[config.mk]
export PLATFORM = asap7
export DESIGN_NAME = trng_sample_ctrl
export DESIGN_NICKNAME = d
export VERILOG_FILES = /design/src/rtl/trng_pkg.sv /design/src/rtl/trng_sample_ctrl_health.sv /design/src/rtl/trng_sample_ctrl.sv
export SDC_FILE = /design/constraint.sdc
export NUM_CORES = 1
export LEC_CHECK = 0
export BUFFER_PORTS_ARGS = -buffer_cell BUFx2_ASAP7_75t_R
export CORE_MARGIN = 2
export CORE_UTILIZATION = 45
export CORNER = TC
export DETAILED_ROUTE_END_ITERATION = 8
export MAX_ROUTING_LAYER = M5
export SYNTH_ARGS = -nofsm -noshare
export SYNTH_HDL_FRONTEND = slang
export SYNTH_SLANG_ARGS = --single-unit
[constraint.sdc]
# times in ps, capacitances in fF
create_clock -name clk -period 310 [get_ports clk]
set_input_delay 62 -clock clk [delete_from_list [all_inputs] [get_ports clk]]
set_output_delay 62 -clock clk [all_outputs]
set_load 2 [all_outputs]
[src/rtl/trng_pkg.sv]
// trng_pkg
// Shared definitions for the ring-oscillator sample controller: the
// sequencer state encoding, default parameter values, counter widths and
// a counter-width helper.
// No ports (package).

package trng_pkg;

    localparam int unsigned DEF_WARMUP_CYCLES = 64;
    localparam int unsigned DEF_SAMPLE_DIV    = 8;
    localparam int unsigned DEF_BYTE_W        = 8;
    localparam int unsigned DEF_REP_LIMIT     = 16;

    typedef enum logic [2:0] {
        IDLE   = 3'd0,
        WARMUP = 3'd1,
        SAMPLE = 3'd2,
        HOLD   = 3'd3,
        FAIL   = 3'd4
    } trng_state_t;

    // Width of a counter that must hold the values 0..max_count-1.
    function automatic int unsigned cnt_w(input int unsigned max_count);
        return (max_count < 2) ? 1 : $clog2(max_count);
    endfunction

    localparam int unsigned DEF_CYC_W = $clog2(DEF_WARMUP_CYCLES);
    localparam int unsigned DEF_PER_W = $clog2(DEF_SAMPLE_DIV);
    localparam int unsigned DEF_BIT_W = $clog2(DEF_BYTE_W);
    localparam int unsigned DEF_RUN_W = $clog2(DEF_REP_LIMIT + 1);

endpackage

[src/rtl/trng_sample_ctrl_health.sv]
// trng_health_rct
// Repetition-count health test on the raw entropy bit stream. Counts
// consecutive identical bits; the count restarts at 1 on a change.
// Ports:
//   clk        system clock
//   rst_n      synchronous active-low reset
//   clear      clears the run count (sequencer idle)
//   bit_valid  a raw bit is presented this cycle
//   sample_bit the raw bit
//   fail       combinational: this bit makes the run reach REP_LIMIT

module trng_health_rct
    import trng_pkg::*;
#(
    parameter int unsigned REP_LIMIT = DEF_REP_LIMIT
) (
    input  logic clk,
    input  logic rst_n,
    input  logic clear,
    input  logic bit_valid,
    input  logic sample_bit,
    output logic fail
);

    localparam int unsigned RUN_W = cnt_w(REP_LIMIT + 1);
    localparam logic [RUN_W-1:0] RUN_LIMIT = RUN_W'(REP_LIMIT);

    logic [RUN_W-1:0] run_cnt;
    logic [RUN_W-1:0] run_next;
    logic             last_bit;

    always_comb begin
        run_next = RUN_W'(1);
        if (run_cnt != '0 && sample_bit == last_bit) begin
            // saturate so a held failure never wraps back to a short run
            run_next = (run_cnt == RUN_LIMIT) ? RUN_LIMIT : run_cnt + RUN_W'(1);
        end
    end

    assign fail = bit_valid && (run_next == RUN_LIMIT);

    always_ff @(posedge clk) begin
        if (!rst_n) begin
            run_cnt  <= '0;
            last_bit <= 1'b0;
        end else if (clear) begin
            run_cnt  <= '0;
            last_bit <= 1'b0;
        end else if (bit_valid) begin
            run_cnt  <= run_next;
            last_bit <= sample_bit;
        end
    end

endmodule

[src/rtl/trng_sample_ctrl.sv]
// trng_sample_ctrl
// Sequencer for the ring-oscillator entropy cell: enables the cell, waits
// a warm-up period, strobes a sample every SAMPLE_DIV cycles, assembles raw
// bits MSB first into BYTE_W-bit words, runs a repetition-count health test
// and hands words out over a valid/ready handshake.
// Optional feature macro: TRNG_VON_NEUMANN_EN -- when defined, raw bits are
// debiased in pairs (01 -> 0, 10 -> 1, 00/11 dropped) before assembly.
// Ports:
//   clk          system clock (also the cell's sampling clock)
//   rst_n        synchronous active-low reset
//   start        level run enable
//   ent_bit      raw bit from the entropy cell
//   en_samp_in0  oscillator enable, leg 0
//   en_samp_in1  oscillator enable, leg 1
//   en_samp_out  one-cycle sample strobe to the cell
//   rnd_data     assembled random word
//   rnd_valid    rnd_data is valid
//   rnd_ready    consumer accepts the word
//   busy         sequencer not idle
//   health_fail  sticky health-test failure

module trng_sample_ctrl
    import trng_pkg::*;
#(
    parameter int unsigned WARMUP_CYCLES = DEF_WARMUP_CYCLES,
    parameter int unsigned SAMPLE_DIV    = DEF_SAMPLE_DIV,
    parameter int unsigned BYTE_W        = DEF_BYTE_W,
    parameter int unsigned REP_LIMIT     = DEF_REP_LIMIT
) (
    input  logic              clk,
    input  logic              rst_n,
    input  logic              start,
    input  logic              ent_bit,
    output logic              en_samp_in0,
    output logic              en_samp_in1,
    output logic              en_samp_out,
    output logic [BYTE_W-1:0] rnd_data,
    output logic              rnd_valid,
    input  logic              rnd_ready,
    output logic              busy,
    output logic              health_fail
);

    localparam int unsigned CYC_W = cnt_w(WARMUP_CYCLES);
    localparam int unsigned PER_W = cnt_w(SAMPLE_DIV);
    localparam int unsigned BIT_W = cnt_w(BYTE_W);

    localparam logic [CYC_W-1:0] WARM_LAST = CYC_W'(WARMUP_CYCLES - 1);
    localparam logic [PER_W-1:0] PER_LAST  = PER_W'(SAMPLE_DIV - 1);
    localparam logic [BIT_W-1:0] BIT_LAST  = BIT_W'(BYTE_W - 1);

    trng_state_t state, state_next;

    logic [CYC_W-1:0]  cyc_cnt;
    logic [PER_W-1:0]  per_cnt;
    logic [BIT_W-1:0]  bit_cnt;
    logic [BYTE_W-1:0] shreg;
    logic [BYTE_W-1:0] word_next;

    logic strobe;
    logic accept;
    logic acc_bit;
    logic byte_done;
    logic hit_fail;
    logic leave_run;
    logic xfer;

    assign strobe    = (state == SAMPLE) && (per_cnt == PER_LAST);
    assign byte_done = accept && (bit_cnt == BIT_LAST);
    assign word_next = {shreg[BYTE_W-2:0], acc_bit};
    assign xfer      = rnd_valid && rnd_ready;
    assign leave_run = !start &&
                       (state == WARMUP || state == SAMPLE || state == HOLD);

`ifdef TRNG_VON_NEUMANN_EN
    logic vn_have;
    logic vn_first;

    // A bit is emitted on the second of a pair when the two differ; the
    // emitted value equals the first bit of the pair.
    assign accept  = strobe && vn_have && (vn_first != ent_bit);
    assign acc_bit = vn_first;

    always_ff @(posedge clk) begin
        if (!rst_n) begin
            vn_have  <= 1'b0;
            vn_first <= 1'b0;
        end else if (leave_run || hit_fail || state != SAMPLE) begin
            vn_have  <= 1'b0;
        end else if (strobe) begin
            if (vn_have) begin
                vn_have  <= 1'b0;
            end else begin
                vn_have  <= 1'b1;
                vn_first <= ent_bit;
            end
        end
    end
`else
    assign accept  = strobe;
    assign acc_bit = ent_bit;
`endif

    // Health test sees every raw strobed bit, including ones the debiaser drops.
    trng_health_rct #(
        .REP_LIMIT (REP_LIMIT)
    ) u_health (
        .clk        (clk),
        .rst_n      (rst_n),
        .clear      (state == IDLE),
        .bit_valid  (strobe),
        .sample_bit (ent_bit),
        .fail       (hit_fail)
    );

    // State register
    always_ff @(posedge clk) begin
        if (!rst_n) begin
            state <= IDLE;
        end else begin
            state <= state_next;
        end
    end

    // Next-state logic
    always_comb begin
        state_next = state;
        case (state)
            IDLE: begin
                if (start) state_next = WARMUP;
            end
            WARMUP: begin
                if (!start)                    state_next = IDLE;
                else if (cyc_cnt == WARM_LAST) state_next = SAMPLE;
            end
            SAMPLE: begin
                if (!start)         state_next = IDLE;
                else if (hit_fail)  state_next = FAIL;
                else if (byte_done) state_next = HOLD;
            end
            HOLD: begin
                if (!start)    state_next = IDLE;
                else if (xfer) state_next = SAMPLE;
            end
            FAIL: begin
                state_next = FAIL;
            end
            default: state_next = IDLE;
        endcase
    end

    // Output logic
    always_comb begin
        en_samp_in0 = 1'b0;
        en_samp_in1 = 1'b0;
        en_samp_out = strobe;
        busy        = (state != IDLE);
        case (state)
            WARMUP, SAMPLE, HOLD: begin
                en_samp_in0 = 1'b1;
                en_samp_in1 = 1'b1;
            end
            default: ;
        endcase
    end

    // Counters, word assembly and handshake registers
    always_ff @(posedge clk) begin
        if (!rst_n) begin
            cyc_cnt     <= '0;
            per_cnt     <= '0;
            bit_cnt     <= '0;
            shreg       <= '0;
            rnd_data    <= '0;
            rnd_valid   <= 1'b0;
            health_fail <= 1'b0;
        end else if (leave_run) begin
            cyc_cnt   <= '0;
            per_cnt   <= '0;
            bit_cnt   <= '0;
            shreg     <= '0;
            rnd_data  <= '0;
            rnd_valid <= 1'b0;
        end else begin
            case (state)
                IDLE: begin
                    cyc_cnt <= '0;
                    per_cnt <= '0;
                end
                WARMUP: begin
                    cyc_cnt <= (cyc_cnt == WARM_LAST) ? '0 : cyc_cnt + CYC_W'(1);
                    per_cnt <= '0;
                end
                SAMPLE: begin
                    if (hit_fail) begin
                        // failure outranks a word completing on the same edge
                        health_fail <= 1'b1;
                        rnd_valid   <= 1'b0;
                        shreg       <= '0;
                        bit_cnt     <= '0;
                        per_cnt     <= '0;
                    end else begin
                        per_cnt <= strobe ? '0 : per_cnt + PER_W'(1);
                        if (accept) begin
                            if (byte_done) begin
                                rnd_data  <= word_next;
                                rnd_valid <= 1'b1;
                                shreg     <= '0;
                                bit_cnt   <= '0;
                            end else begin
                                shreg   <= word_next;
                                bit_cnt <= bit_cnt + BIT_W'(1);
                            end
                        end
                    end
                end
                HOLD: begin
                    per_cnt <= '0;
                    if (xfer) rnd_valid <= 1'b0;
                end
                default: ;
            endcase
        end
    end

endmodule
[asap7_excerpts/config.mk]
# Excerpt of asap7/config.mk
# The design's config.mk overrides what is set with ?=.
export DONT_USE_CELLS          = *x1p*_ASAP7* *xp*_ASAP7*
export DONT_USE_CELLS          += SDF* ICG*
export IO_PLACER_H             ?= M4
export IO_PLACER_V             ?= M5
export PLACE_DENSITY ?= 0.60
export MIN_ROUTING_LAYER       ?= M2
export MIN_CLK_ROUTING_LAYER   ?= M4
export MAX_ROUTING_LAYER       ?= M7
[asap7_excerpts/tech.lef]
# Excerpt of asap7/lef/asap7_tech_1x_201209.lef
LAYER M1
  TYPE ROUTING ;
  DIRECTION VERTICAL ;
  PITCH 0.036 ;
  WIDTH 0.018 ;
END M1
LAYER M2
  TYPE ROUTING ;
  DIRECTION HORIZONTAL ;
  WIDTH 0.018 ;
  PITCH 0.045 0.036 ;
END M2
LAYER M3
  TYPE ROUTING ;
  DIRECTION VERTICAL ;
  PITCH 0.036 ;
  WIDTH 0.018 ;
END M3
LAYER M4
  TYPE ROUTING ;
  DIRECTION HORIZONTAL ;
  PITCH 0.048 ;
  WIDTH 0.024 ;
END M4
LAYER M5
  TYPE ROUTING ;
  DIRECTION VERTICAL ;
  PITCH 0.048 ;
  WIDTH 0.024 ;
END M5
LAYER M6
  TYPE ROUTING ;
  DIRECTION HORIZONTAL ;
  PITCH 0.064 ;
  WIDTH 0.032 ;
END M6
LAYER M7
  TYPE ROUTING ;
  DIRECTION VERTICAL ;
  PITCH 0.064 ;
  WIDTH 0.032 ;
  TYPE ROUTING ;
  DIRECTION VERTICAL ;
END M7
# Excerpt of asap7/lef/asap7sc7p5t_28_R_1x_220121a.lef
SITE asap7sc7p5t
  CLASS CORE ;
  SIZE 0.054 BY 0.270 ;
END asap7sc7p5t
[asap7_excerpts/setRC.tcl]
# Excerpt of asap7/setRC.tcl
# kohm/um and fF/um, for estimates until the routed wires are extracted.
set_layer_rc -layer M2 -resistance 4.62311E-02 -capacitance 1.84542E-01
set_layer_rc -layer M3 -resistance 3.63251E-02 -capacitance 1.53955E-01
set_layer_rc -layer M4 -resistance 2.03083E-02 -capacitance 1.89434E-01
set_layer_rc -layer M5 -resistance 1.93005E-02 -capacitance 1.71593E-01
set_layer_rc -layer M6 -resistance 1.18619E-02 -capacitance 1.76146E-01
set_layer_rc -layer M7 -resistance 1.25311E-02 -capacitance 1.47030E-01
set_wire_rc -signal -resistance 3.23151E-02 -capacitance 1.73323E-01
set_wire_rc -clock -resistance 5.13971E-02 -capacitance 1.44549E-01
[asap7_excerpts/cells.lib]
/* Excerpt of the cell library that the flow read, with its values unchanged. It holds, for a
   selection of cell families, the type with the most instances after synthesis of the first run. It
   also covers part of the worst setup path after layout of the first run. Delay tables are given
   for some arcs of that path. All files have the units and conditions of the first. Other cells,
   attributes and tables are omitted. */
/* asap7/lib/NLDM/asap7sc7p5t_AO_RVT_TT_nldm_211120.lib.gz */
library (asap7sc7p5t_AO_RVT_TT_nldm_211120) {
  delay_model : table_lookup;
  capacitive_load_unit (1,ff);
  leakage_power_unit : "1pW";
  time_unit : "1ps";
  voltage_unit : "1V";
  input_threshold_pct_fall : 50;
  input_threshold_pct_rise : 50;
  nom_temperature : 25;
  nom_voltage : 0.7;
  output_threshold_pct_fall : 50;
  output_threshold_pct_rise : 50;
  slew_lower_threshold_pct_fall : 10;
  slew_lower_threshold_pct_rise : 10;
  slew_upper_threshold_pct_fall : 90;
  slew_upper_threshold_pct_rise : 90;
  operating_conditions (PVT_0P7V_25C) {
    process : 1;
    temperature : 25;
    voltage : 0.7;
  }
  lu_table_template (delay_template_7x7_x1) {
    variable_1 : input_net_transition;
    variable_2 : total_output_net_capacitance;
  }
  cell (AO21x1_ASAP7_75t_R) {
    area : 0.08748;
    leakage_power () {
      value : 121.333;
    }
    pin (Y) {
      direction : output;
      function : "(A1 * A2) + (B)";
      timing () {
        related_pin : "A1";
        timing_sense : positive_unate;
        timing_type : combinational;
        cell_fall (delay_template_7x7_x1) {
          index_1 ("5, 10, 20, 40, 80, 160, 320");
          index_2 ("0.72, 1.44, 2.88, 5.76, 11.52, 23.04, 46.08");
          values ( \
            "19.7031, 22.7409, 27.9998, 37.6705, 56.4655, 93.8288, 168.438", \
            "21.1685, 24.2102, 29.479, 39.152, 57.9507, 95.3155, 169.927", \
            "24.4273, 27.4572, 32.7291, 42.4191, 61.2048, 98.5724, 173.187", \
            "29.9196, 33.0527, 38.3962, 48.1216, 66.9248, 104.294, 178.916", \
            "37.4254, 40.6912, 46.1233, 55.9614, 74.99, 112.415, 187.007", \
            "47.9508, 51.4268, 57.055, 66.9553, 86.0345, 123.617, 198.318", \
            "62.997, 66.9094, 72.9047, 83.1086, 101.932, 139.464, 214.216" \
          );
        }
      }
    }
    pin (A1) {
      direction : input;
      capacitance : 0.556025;
      rise_capacitance : 0.556025;
      fall_capacitance : 0.547479;
    }
    pin (A2) {
      direction : input;
      capacitance : 0.57002;
      rise_capacitance : 0.57002;
      fall_capacitance : 0.56961;
    }
    pin (B) {
      direction : input;
      capacitance : 0.570737;
      rise_capacitance : 0.56451;
      fall_capacitance : 0.570737;
    }
  }
}
/* asap7/lib/NLDM/asap7sc7p5t_INVBUF_RVT_TT_nldm_220122.lib.gz */
library (asap7sc7p5t_INVBUF_RVT_TT_nldm_211120) {
  lu_table_template (delay_template_7x7_x1) {
    variable_1 : input_net_transition;
    variable_2 : total_output_net_capacitance;
  }
  cell (BUFx6f_ASAP7_75t_R) {
    area : 0.1458;
    pin (Y) {
      direction : output;
      function : "A";
      timing () {
        related_pin : "A";
        timing_sense : positive_unate;
        timing_type : combinational;
        cell_fall (delay_template_7x7_x1) {
          index_1 ("5, 10, 20, 40, 80, 160, 320");
          index_2 ("2.88, 5.76, 11.52, 23.04, 46.08, 92.16, 184.32");
          values ( \
            "15.8558, 18.1043, 21.8641, 28.5753, 41.4033, 66.7055, 117.228", \
            "17.6858, 19.9362, 23.7036, 30.4251, 43.2495, 68.5685, 119.083", \
            "21.2604, 23.4789, 27.2467, 33.9522, 46.7578, 72.028, 122.543", \
            "27.2737, 29.6023, 33.501, 40.2615, 53.0502, 78.4474, 128.971", \
            "35.5785, 38.1133, 42.1747, 49.1103, 61.9839, 87.2891, 137.748", \
            "46.8189, 49.6562, 54.0969, 61.3466, 74.2953, 99.6163, 150.213", \
            "62.2754, 65.5446, 70.569, 78.3292, 91.6669, 116.761, 167" \
          );
        }
      }
    }
    pin (A) {
      direction : input;
      capacitance : 1.20287;
      rise_capacitance : 1.20169;
      fall_capacitance : 1.20287;
    }
  }
  cell (INVx1_ASAP7_75t_R) {
    area : 0.04374;
    leakage_power () {
      value : 51.1588;
    }
    pin (Y) {
      direction : output;
      function : "!A";
    }
    pin (A) {
      direction : input;
      capacitance : 0.619928;
      rise_capacitance : 0.619928;
      fall_capacitance : 0.619647;
    }
  }
}
/* asap7/lib/NLDM/asap7sc7p5t_OA_RVT_TT_nldm_211120.lib.gz */
library (asap7sc7p5t_OA_RVT_TT_nldm_211120) {
  cell (OA21x2_ASAP7_75t_R) {
    area : 0.10206;
    leakage_power () {
      value : 177.822;
    }
    pin (Y) {
      direction : output;
      function : "(A1 * B) + (A2 * B)";
    }
    pin (A1) {
      direction : input;
      capacitance : 0.554684;
      rise_capacitance : 0.547145;
      fall_capacitance : 0.554684;
    }
    pin (A2) {
      direction : input;
      capacitance : 0.584891;
      rise_capacitance : 0.583924;
      fall_capacitance : 0.584891;
    }
    pin (B) {
      direction : input;
      capacitance : 0.572654;
      rise_capacitance : 0.572654;
      fall_capacitance : 0.565111;
    }
  }
}
/* asap7/lib/NLDM/asap7sc7p5t_SEQ_RVT_TT_nldm_220123.lib */
library (asap7sc7p5t_SEQ_RVT_TT_nldm_220123) {
  lu_table_template (delay_template_7x7) {
    variable_1 : input_net_transition;
    variable_2 : total_output_net_capacitance;
  }
  cell (DFFHQNx1_ASAP7_75t_R) {
    area : 0.2916;
    leakage_power () {
      value : 229.737;
    }
    pin (QN) {
      direction : output;
      function : "IQN";
      timing () {
        related_pin : "CLK";
        timing_sense : non_unate;
        timing_type : rising_edge;
        cell_fall (delay_template_7x7) {
          index_1 ("5, 10, 20, 40, 80, 160, 320");
          index_2 ("0.72, 1.44, 2.88, 5.76, 11.52, 23.04, 46.08");
          values ( \
            "45.3965, 50.6291, 58.9449, 71.3712, 92.0028, 130.155, 205.035", \
            "47.1353, 52.3665, 60.6831, 73.1098, 93.7363, 131.906, 206.78", \
            "50.4067, 55.6394, 63.9543, 76.3841, 97.0178, 135.181, 210.049", \
            "56.0443, 61.2689, 69.5821, 82.014, 102.663, 140.816, 215.688", \
            "63.7522, 69.0054, 77.3232, 89.7627, 110.403, 148.556, 223.446", \
            "74.2208, 79.4393, 87.7537, 100.194, 120.85, 159.017, 233.905", \
            "88.24, 93.4425, 101.744, 114.199, 134.848, 173.039, 247.907" \
          );
        }
      }
    }
    pin (CLK) {
      direction : input;
      capacitance : 0.474736;
      rise_capacitance : 0.474467;
      fall_capacitance : 0.474736;
    }
    pin (D) {
      direction : input;
      capacitance : 0.558822;
      rise_capacitance : 0.558822;
      fall_capacitance : 0.555706;
    }
    ff (IQN,IQNN) {
      clocked_on : "CLK";
      next_state : "!D";
    }
  }
}
/* asap7/lib/NLDM/asap7sc7p5t_SIMPLE_RVT_TT_nldm_211120.lib.gz */
library (asap7sc7p5t_SIMPLE_RVT_TT_nldm_211120) {
  cell (AND4x1_ASAP7_75t_R) {
    area : 0.10206;
    leakage_power () {
      value : 92.1278;
    }
    pin (Y) {
      direction : output;
      function : "(A * B * C * D)";
    }
    pin (A) {
      direction : input;
      capacitance : 0.59462;
      rise_capacitance : 0.593463;
      fall_capacitance : 0.59462;
    }
    pin (B) {
      direction : input;
      capacitance : 0.552521;
      rise_capacitance : 0.552521;
      fall_capacitance : 0.541169;
    }
    pin (C) {
      direction : input;
      capacitance : 0.549304;
      rise_capacitance : 0.549304;
      fall_capacitance : 0.53609;
    }
    pin (D) {
      direction : input;
      capacitance : 0.567779;
      rise_capacitance : 0.567779;
      fall_capacitance : 0.554802;
    }
  }
}
### Word-level counts from Yosys, hierarchy flattened

Cells that the tools add are included.

* multiply operators: 0
* reduce and logical (&&, ||, !) cells: 25
* equal/unequal tests: 17
* muxes and demuxes: 28
* bitwise logic cells: 3
* $lt $le $gt $ge: 0
* shift operators: 0
* div/mod/pow operators: 0
* add/sub/neg operators: 4

Operators with widths (number)
* $mux 3: 13
* $mux 7: 3
* $pmux 3 s5: 1
* $pmux 6 s2: 1
* $reduce_and 4->1: 3
* $eq 5x5->1 const B: 2
* $mux 5: 2
* $eq 3x3->1 const B: 3
* $ne 3x3->1 const B: 3
* $reduce_bool 2->1: 4
* $add 3x1->3 const B: 2
* $add 6x1->6 const B: 1
* $eq 3x2->1 const B: 2
* $eq 6x6->1 const B: 1
* $logic_and 1x1->1: 6
* $mux 6: 1
* $pmux 3 s2: 1
* $reduce_or 3->1: 2
* $add 5x1->5 const B: 1
* $mux 1: 5
* $reduce_bool 5->1: 1
* $ne 2x2->1 const B: 2
* $ne 4x4->1 const B: 1
* $reduce_or 2->1: 2
* other kinds (11): 14

* memory bits (read-only): 0
* flip-flop bits (word level): 38
* RAM bits: 0
* latch bits: 0
* logic and storage cells: 87
* input bits: 5
* output and inout bits: 14
* memories kept: 0

### Depth between registers and ports, before layout

Gate-level depths: netlist of the first run.

* depth in word-level cells: 8
* depth in mapped cells: 8
* mapped depth without buffers: 6

### Hierarchy

A second synthesis of the first run with hierarchy kept.

* cells, all modules: 223
* area total of the unflattened synthesis: 28.431 um^2

Modules (own cells, without submodules)
* trng_sample_ctrl: sequential area each 9.331 um^2, cells an instance 177, area each 22.555 um^2, times used 1
* trng_health_rct: sequential area each 1.750 um^2, cells an instance 46, area each 5.876 um^2, times used 1

### Worst setup path before layout of the first run

No wires, ideal clock.

* path type: flip-flop to flip-flop
* start: register u_health.run_cnt[2]
* end: register rnd_data[0]
* setup time: 20.2 ps
* stages on the path, launching flop included: 8
* arrival: 276.9 ps
* data required time: 289.8 ps
* setup slack: 12.9 ps
* clock period less this slack: 297.1 ps
* path buffers: 2
* cell sequence: DFFHQNx1 -> BUFx6f -> OR4x1 -> XNOR2x1 -> OR5x1 -> BUFx6f -> NAND2x1 -> OA211x2

* word-level cells in the longest chain between the ends: 7
* elaborated cells on any way between the ends: 10
* classes of those cells: add/sub: 1; eq/ne: 2; mux: 2; bitwise: 1; reduce/logical: 4

RTL lines
* start: declaration: RTL line trng_sample_ctrl_health.sv:28 `logic [RUN_W-1:0] run_cnt;`
* start signal: assignment: RTL line trng_sample_ctrl_health.sv:50 `run_cnt <= run_next;`
* $add 5x1->5, or another cell as far along: RTL line trng_sample_ctrl_health.sv:36 `run_next = (run_cnt == RUN_LIMIT) ? RUN_LIMIT : run_cnt + RUN_W'(1);`
* $mux 5 or $logic_and 1x1->1 (tied branches): RTL line trng_sample_ctrl_health.sv:36, trng_sample_ctrl_health.sv:34
* $mux 5 (*): RTL line trng_sample_ctrl_health.sv:34 `if (run_cnt != '0 && sample_bit == last_bit) begin`
* $eq 5x5->1 (*): RTL line trng_sample_ctrl_health.sv:40 `assign fail = bit_valid && (run_next == RUN_LIMIT);`
* $logic_and 1x1->1 (*): RTL line trng_sample_ctrl_health.sv:40
* $not 1->1 (no source line) (*)
* $reduce_and 4->1 (no source line) (*)
* end signal: assignment: RTL line trng_sample_ctrl.sv:206 `rnd_data <= word_next;`
* end: declaration: RTL line trng_sample_ctrl.sv:37 `output logic [BYTE_W-1:0] rnd_data,`

Mark *: on every way between the ends. The rest lies on a longest branch, timed or not.
A chain may end at the register's enable or synchronous reset.

### Final worst setup path of the first run

* start: register per_cnt[0]
* end: register rnd_data[2]

* word-level cells in the longest chain between the ends: 5
* elaborated cells on any way between the ends: 6
* classes of those cells: eq/ne: 1; bitwise: 1; reduce/logical: 4

RTL lines
* start: declaration: RTL line trng_sample_ctrl.sv:55 `logic [PER_W-1:0] per_cnt;`
* start signal: assignment: RTL line trng_sample_ctrl.sv:203 `per_cnt <= strobe ? '0 : per_cnt + PER_W'(1);`
* $eq 3x3->1 (*): RTL line trng_sample_ctrl.sv:68 `assign strobe = (state == SAMPLE) && (per_cnt == PER_LAST);`
* $logic_and 1x1->1 (*): RTL line trng_sample_ctrl.sv:68
* $logic_and 1x1->1: RTL line trng_sample_ctrl_health.sv:40
* $not 1->1 (no source line)
* $reduce_and 4->1 (no source line) (*)

Marks and branches as above.

### Use of the excerpt's cells after synthesis of the first run

Instances and area
* DFFHQNx1: number 38, area 11.081 um^2
* INVx1: number 32, area 1.400 um^2
* OA21x2: number 17, area 1.735 um^2
* AND4x1: number 15, area 1.531 um^2
* AO21x1: number 14, area 1.225 um^2
* BUFx6f: number 3, area 0.437 um^2
* types not in the excerpt (21): number 112, area 11.533 um^2
* total: number 231, area 28.941 um^2

### Slew, load and delay along the final worst setup path of the first run

Loads are pin plus wire capacitance. Wire resistance can move a delay away from a plain table lookup.

* path type: flip-flop to flip-flop
* launch clock arrival: 52.4 ps

Arcs
* DFFHQNx1: arc CLK -> QN, transitions rise -> fall, input wire delay 0.0 ps, input slew 35.8 ps, output load 1.43 fF, cell delay 60.0 ps, arrival at the output 112.4 ps
* OR3x1: arc B -> Y, transitions fall -> fall, input wire delay 0.1 ps, input slew 24.8 ps, output load 1.37 fF, cell delay 35.3 ps, arrival at the output 147.8 ps
* OR3x2: arc C -> Y, transitions fall -> fall, input wire delay 0.1 ps, input slew 16.5 ps, output load 2.00 fF, cell delay 39.1 ps, arrival at the output 186.9 ps
* BUFx3: arc A -> Y, transitions fall -> fall, input wire delay 0.1 ps, input slew 16.6 ps, output load 4.20 fF, cell delay 24.4 ps, arrival at the output 211.4 ps
* OR5x1: arc A -> Y, transitions fall -> fall, input wire delay 0.4 ps, input slew 15.0 ps, output load 3.02 fF, cell delay 50.8 ps, arrival at the output 262.6 ps
* BUFx6f: arc A -> Y, transitions fall -> fall, input wire delay 0.4 ps, input slew 33.3 ps, output load 12.07 fF, cell delay 30.3 ps, arrival at the output 293.2 ps
* AO21x1: arc A1 -> Y, transitions fall -> fall, input wire delay 2.4 ps, input slew 21.9 ps, output load 0.46 fF, cell delay 23.9 ps, arrival at the output 319.5 ps
* OA211x2: arc B -> Y, transitions fall -> fall, input wire delay 0.0 ps, input slew 9.0 ps, output load 0.82 fF, cell delay 34.7 ps, arrival at the output 354.3 ps

* arrival: 354.3 ps
* data required time: 362.1 ps
* setup slack: 7.8 ps

==> summary.txt, run 1 <==
Run status
  – Status: complete, no violations

Synthesis
  – Yosys warnings: 1
  – Register area share after synthesis: 0.3829
  – Share of the synthesized area in the top cell type: 0.3829
  – Async SR Flop Fraction: 0
  – Gate Count Post-Synth: 231
  – Seq cells post-synth: 38
  – Mapped Avg Cell Area: about 0.13 um2
  – Mapped cell area: 28.94 um2
  – Yosys top cell by area: DFFHQNx1
  – Synth cell types: 27
  – Most used DFF post-synth: DFFHQNx1
  – Synth area leaders: DFFHQNx1, OA21x2, AND4x1
  – Syn Nets: 236

Global route
  – Number of global-route vias before repair: between 1.5k and 2k
  – Global Route Usage Sum: 0.05528
  – Grt M2 use: 0.09769
  – Grt M3 use: 0.08064
  – Grt peak-use layer: M2
  – M4 usage: 0.01754
  – First-pass GRT wire length: about 850 um
  – Largest net degree at the start of global routing: 26
  – Gr ovfl total: 0

Route
  – Drt via density: 6.229
  – Routed WL: 497 um
  – DRT antenna net count: 0
  – Wire length per cell: between 1.5 and 2 um
  – Routed vias: 2012
  – Initial DRC Count: 64
  – # DRC: 0
  – TritonRoute pass-1 iters: 2

Die
  – Die width: 12.02 um
  – Initial Util: 0.4656
  – Site Rows: 29
  – CORE AREA: 62.15 um2
  – Overall die area: 144.5 um2
  – Die height: 12.02 um
  – Number of I/O pins: 19

Clock tree
  – H-tree levels: 2
  – Num CTS Buffers: 5
  – Maximum root-to-sink buffer count: 2
  – Hold-fix buffers, CTS: 0
  – CTS tree: built
  – Root buffer cell: BUFx2
  – Later-pin clock latency in the skew report: between 50 and 60 ps
  – Clk slew on worst S/H paths: 36 ps
  – Clock sink total: 38

Finish
  – Number of antenna diodes: 0
  – Final #Nets: 269
  – Most frequent cells in the layout: DFFHQNx1, INVx1, BUFx2
  – Area delta synth->final: 16.32%
  – Post-Layout Cell Count: 323
  – Share of cells above drive strength 1: 0.3849
  – Most common cell after layout, fill and taps aside: DFFHQNx1

Timing
  – Relative slew margins: 0.7299
  – Final min period: about 300 ps
  – Final Cycle Share: 0.9749
  – Finish-stage setup viols: 0
  – Hold Vio Cnt, Final: 0
  – RSZ-0062 raised after global routing: yes
  – Achievable Freq: 3309 MHz
  – Final Worst Setup Slack: 7.789 ps
  – Worst Max-Slew Pin Slew: 86.44 ps
  – Clock Skews: 4.862 ps
  – Final-report max-slew violation count: 0

Place
  – Post-Place Setup Slack: 10.78 ps
  – Port Buffers: 18
  – DPL Wire Length: approximately 370 um
  – Placed cells: 310
  – Routability cong.: about 0.58

Critical path
  – WS Path Type: flip-flop to flip-flop
  – Arrival time at the worst endpoint: 354 ps
  – Crit start category: flip-flop
  – Crit-path max FO: 15
  – Crit end category: flip-flop
  – Worst Path Required: 362 ps

Power and ir drop
  – Pwr/cell area: 10300 nW/um2
  – Total power: 346.6 uW
  – Worst vdd ir: 2528 uV
  – Leak pwr: 34.73 nW

Hold path
  – Hold Path Class: primary input to flip-flop

Job
  – Max-cap violations: 0
## cells in the mapped netlist (3+ instances only)
| master | n |
|---|---|
| AO21x1 | 14 |
| AND2x2 | 15 |
| OA211x2 | 12 |
| OR4x1 | 3 |
| INVx1 | 32 |
| OAI21x1 | 6 |
| AND5x1 | 4 |
| DFFHQNx1 | 38 |
| BUFx6f | 3 |
| AND3x1 | 10 |
| NOR2x1 | 11 |
| OR2x2 | 4 |
| NAND2x1 | 11 |
| OA21x2 | 17 |
| NAND3x1 | 3 |
| BUFx2 | 10 |
| AND4x1 | 15 |
| OR3x1 | 10 |
## cells by family (layout without fill, tap and decap cells)
kind of cell    after synthesis  in the layout  synth area share
buf+inv                      47             81            0.1068
flops                        38             38            0.3829
xor+xnor                      2              2           0.01159
simple gates                 87             87            0.2846
compound gates               57             57            0.2141
## per-stage QoR
step / hold slack (ps) / utilization / instance area [um2] / setup TNS (ps)
after detailed placement: 54.00 / 0.5130 / 31.89 / 0
after CTS: 28.91 / 0.5339 / 33.18 / 0
after global routing: 26.90 / 0.5416 / 33.67 / -1.508
after floorplan: 50.48 / - / 28.94 / 0
final: 30.78 / 0.5416 / 33.67 / 0
after global placement: 52.81 / 0.5130 / 31.89 / 0
## critical path, cell delays in order, from the launching register on
cell      delay (ps)
DFFHQNx1          60
OR3x1             35
OR3x2             39
BUFx3             24
OR5x1             51
BUFx6f            30
AO21x1            24
OA211x2           35
## registers in the layout (all words and copies together), names as in the netlist
register / cells
u_health.last_bit: 1
bit_cnt: 3
state: 3
shreg: 7
rnd_data: 8
u_health.run_cnt: 5
health_fail: 1
cyc_cnt: 6
rnd_valid: 1
per_cnt: 3
## final cells by class
type | instances | area (um2)
fillers | 341 | 28.49
multi-input cells | 146 | 14.84
flip-flops and latches | 38 | 11.08
repair buffers | 41 | 3.514
well taps | 58 | 1.691
inverters | 32 | 1.414
clock buffers | 8 | 1.123
## worst paths after layout
path                                  from                        to  slack, ps  cells after the start
setup reg to reg   per_cnt[0]$_SDFFE_PP0P_  rnd_data[2]$_SDFFE_PP0P_          8                      7
setup / recovery   per_cnt[0]$_SDFFE_PP0P_  rnd_data[2]$_SDFFE_PP0P_          8                      7
hold reg to reg   health_fail$_SDFFE_PN0P_  health_fail$_SDFFE_PN0P_         52                      1
hold / removal                       rst_n     state[2]$_SDFFE_PN0P_         31                      2
## what timing repair did
item / in CTS / in global routing
hold endpoints to repair: 0 / 0
setup buffers: 1 / 4
pin swaps: 1 / 2
setup endpoints to repair: 1 / 4
gates resized for setup: 3 / 4
## power breakdown
group | switching [mW] | internal (mW) | leakage (nW) | total (mW)
clock network | 0.0500 | 0.0676 | 1.50 | 0.118
registers | 0.00333 | 0.150 | 8.33 | 0.154
logic | 0.0445 | 0.0308 | 24.9 | 0.0754
## per-layer routing
metal,vias up,wire [um]
M1,861,-
M2,1082,227
M3,59,229
M4,10,29
M5,0,10
M6,0,0
M7,-,0
Power figures use the tool's default switching activity.
==> run 2, diff against run 1 <==
--- a/config.mk
+++ b/config.mk
@@ -9,6 +9,7 @@
 export CORE_MARGIN = 2
 export CORE_UTILIZATION = 45
 export CORNER = TC
+export CTS_BUF_LIST = BUFx4_ASAP7_75t_R
 export DETAILED_ROUTE_END_ITERATION = 8
 export MAX_ROUTING_LAYER = M5
 export SYNTH_ARGS = -nofsm -noshare
==> run 2 against run 1 <==
Net effect:
- die area did not move
- sequential share of layout area rose by 0.79 points
- clock power fell by 29%
- combinational power barely moved
- global-route usage barely moved
- critical endpoint is now en_samp_out
- largest power group unchanged
==> summary.txt, run 2 (same netlist as run 1, synthesis figures left out) <==
Run status
  – Status: complete, no violations

Finish
  – Largest reg by FF count: rnd_data
  – Share of cells above drive strength 1: 0.3755
  – Filler instances: 338
  – Multi-input logic area: 14.84 um2
  – Most common cell after layout, fill and taps aside: DFFHQNx1
  – Area delta synth->final: 13.60%
  – Final #Nets: 265
  – Register area: 11.08 um2
  – Number of antenna diodes: 0
  – Post-Layout Cell Count: 319
  – Max reg flops: 8
  – Largest regs: rnd_data (8), shreg (7), cyc_cnt (6)
  – Most frequent cells in the layout: DFFHQNx1, INVx1, OA21x2, BUFx2, BUFx3

Critical path
  – CP Cell Sequence: OR3x1, OR3x2, INVx2, BUFx6f, BUFx4f
  – Worst Path Required: about 250 ps
  – CP delay by family, top: simple AND/OR/NAND/NOR gates
  – Crit path buffers/inverters: 3
  – Arrival time at the worst endpoint: 240 ps
  – Crit start category: flip-flop
  – Crit-path max FO: 10
  – CP max-delay cell: DFFHQNx1
  – WS Path Type: flip-flop to output pin
  – Crit path largest cell delay: 56 ps
  – Crit end category: output pin

Clock tree
  – Clk slew on worst S/H paths: between 20 and 25 ps
  – H-tree levels: 2
  – Num CTS Buffers: 5
  – Root buffer cell: BUFx4
  – Clock sink total: 38
  – Hold-fix buffers, CTS: 0
  – Maximum root-to-sink buffer count: 2
  – CTS tree: built
  – Later-pin clock latency in the skew report: 56 ps

Place
  – DPL Wire Length: around 370 um
  – Post-Place Setup Slack: 10.78 ps
  – Placed cells: 310
  – Port Buffers: 18
  – Routability cong.: 0.5823

Route
  – Routed WL: a little under 500 um
  – Wire length per cell: 1.555 um
  – Routed vias: ~2.0k
  – TritonRoute pass-1 iters: 2
  – Drt via density: about 6.3
  – Routed M2 length: 225 um
  – DRT antenna net count: 0
  – Initial DRC Count: between 70 and 80
  – # DRC: 0
  – Wire length on M4: 29 um
  – M3 routed WL: around 230 um

Job
  – Max-cap violations: 0

Timing
  – RSZ-0062 raised after global routing: yes
  – Achievable Freq: 3312 MHz
  – Worst Max-Slew Pin Slew: around 86 ps
  – Final Cycle Share: 0.9740
  – Finish-stage setup viols: 0
  – Final-report max-slew violation count: 0
  – Final min period: 301.9 ps
  – Relative slew margins: 0.7322
  – Hold Vio Cnt, Final: 0
  – Final Worst Setup Slack: 8.063 ps
  – Clock Skews: 3.454 ps

Global route
  – First-pass GRT wire length: 847 um
  – Largest net degree at the start of global routing: 26
  – Number of global-route vias before repair: 1939
  – Global Route Usage Sum: 0.05534
  – Gr ovfl total: 0

Die
  – Site Rows: 29
  – Overall die area: approximately 140 um2
  – Number of I/O pins: 19
  – Initial Util: 0.4656
  – Die width: 12.02 um
  – Die height: 12.02 um
  – CORE AREA: 62.15 um2

Power and ir drop
  – Worst vdd ir: 2397 uV
  – Pwr/cell area: 9515 nW/um2
  – Leak pwr: approximately 33 nW

Hold path
  – Hold Path Class: primary input to flip-flop
==> run 2: cell count changes in the layout (fill, tap and decap cells not counted), sizes merged <==
cell,before,now
BUF,49,42
INV,32,35
==> run 2: repair_timing <==
action / in CTS / in global routing
pin swaps: 1 / 1
resized for setup: 3 / 3
setup buffers: 1 / 0
setup endpoints to repair: 1 / 2
==> run 2: power by group <==
part	leakage [nW]	internal (mW)	switching, mW
sequential	8.33	0.151	0.00335
clock	0.801	0.0324	0.0509
combinational	24.0	0.0308	0.0446
total	33.1	0.214	0.0989
==> run 2: path summary, 6_finish.rpt <==
path | start | slack (ps) | endpoint | cells after the start
worst min-delay path | rst_n | 31 | state[2]$_SDFFE_PN0P_ | 2
worst max register to register | per_cnt[0]$_SDFFE_PP0P_ | 9 | rnd_data[2]$_SDFFE_PP0P_ | 7
worst max-delay path | per_cnt[0]$_SDFFE_PP0P_ | 8 | en_samp_out | 5
worst min register to register | health_fail$_SDFFE_PN0P_ | 54 | health_fail$_SDFFE_PN0P_ | 1
==> run 2: cell type report <==
class,instances,area share
Multi-Input combinational cell,146,0.4514
Clock buffer,5,0.01552
Clock inverter,3,0.006208
Tap cell,58,0.05144
Sequential cell,38,0.3370
Timing Repair Buffer,37,0.09534
Inverter,32,0.04302
==> run 2: per-layer routing <==
| layer | up-vias | part of all wire | GRT usage |
|---|---|---|---|
| M2 | 1080 | 0.45 | 0.09793 |
| M4 | 12 | 0.058 | 0.01754 |
| M5 | 0 | 0.020 | 0.01053 |
| M7 | - | 0 | - |
| M6 | 0 | 0 | - |
| M1 | 853 | - | - |
| M3 | 56 | 0.46 | 0.08064 |
==> run 2: per-stage QoR <==
stage	hold slack (ps)	util	area [um2]	TNS [ps]	power, mW
final	31.28	0.5290	32.88	0	0.3128
after CTS	30.63	0.5273	32.78	0	0.3139
after floorplan	50.48	-	28.94	0	0.2217
after detailed placement	54.00	0.5130	31.89	0	0.2359
after global routing	30.74	0.5290	32.88	-0.4036	0.3228
after global placement	52.81	0.5130	31.89	0	0.2361
==> run 2: worst register-to-register path, stage by stage, from the launching register on <==
cell and delay, ps:
DFFHQNx1 56, OR3x1 35, OR3x2 38, BUFx3 25, OR5x1 51, BUFx6f 31, AO21x1 27, OA211x2 35
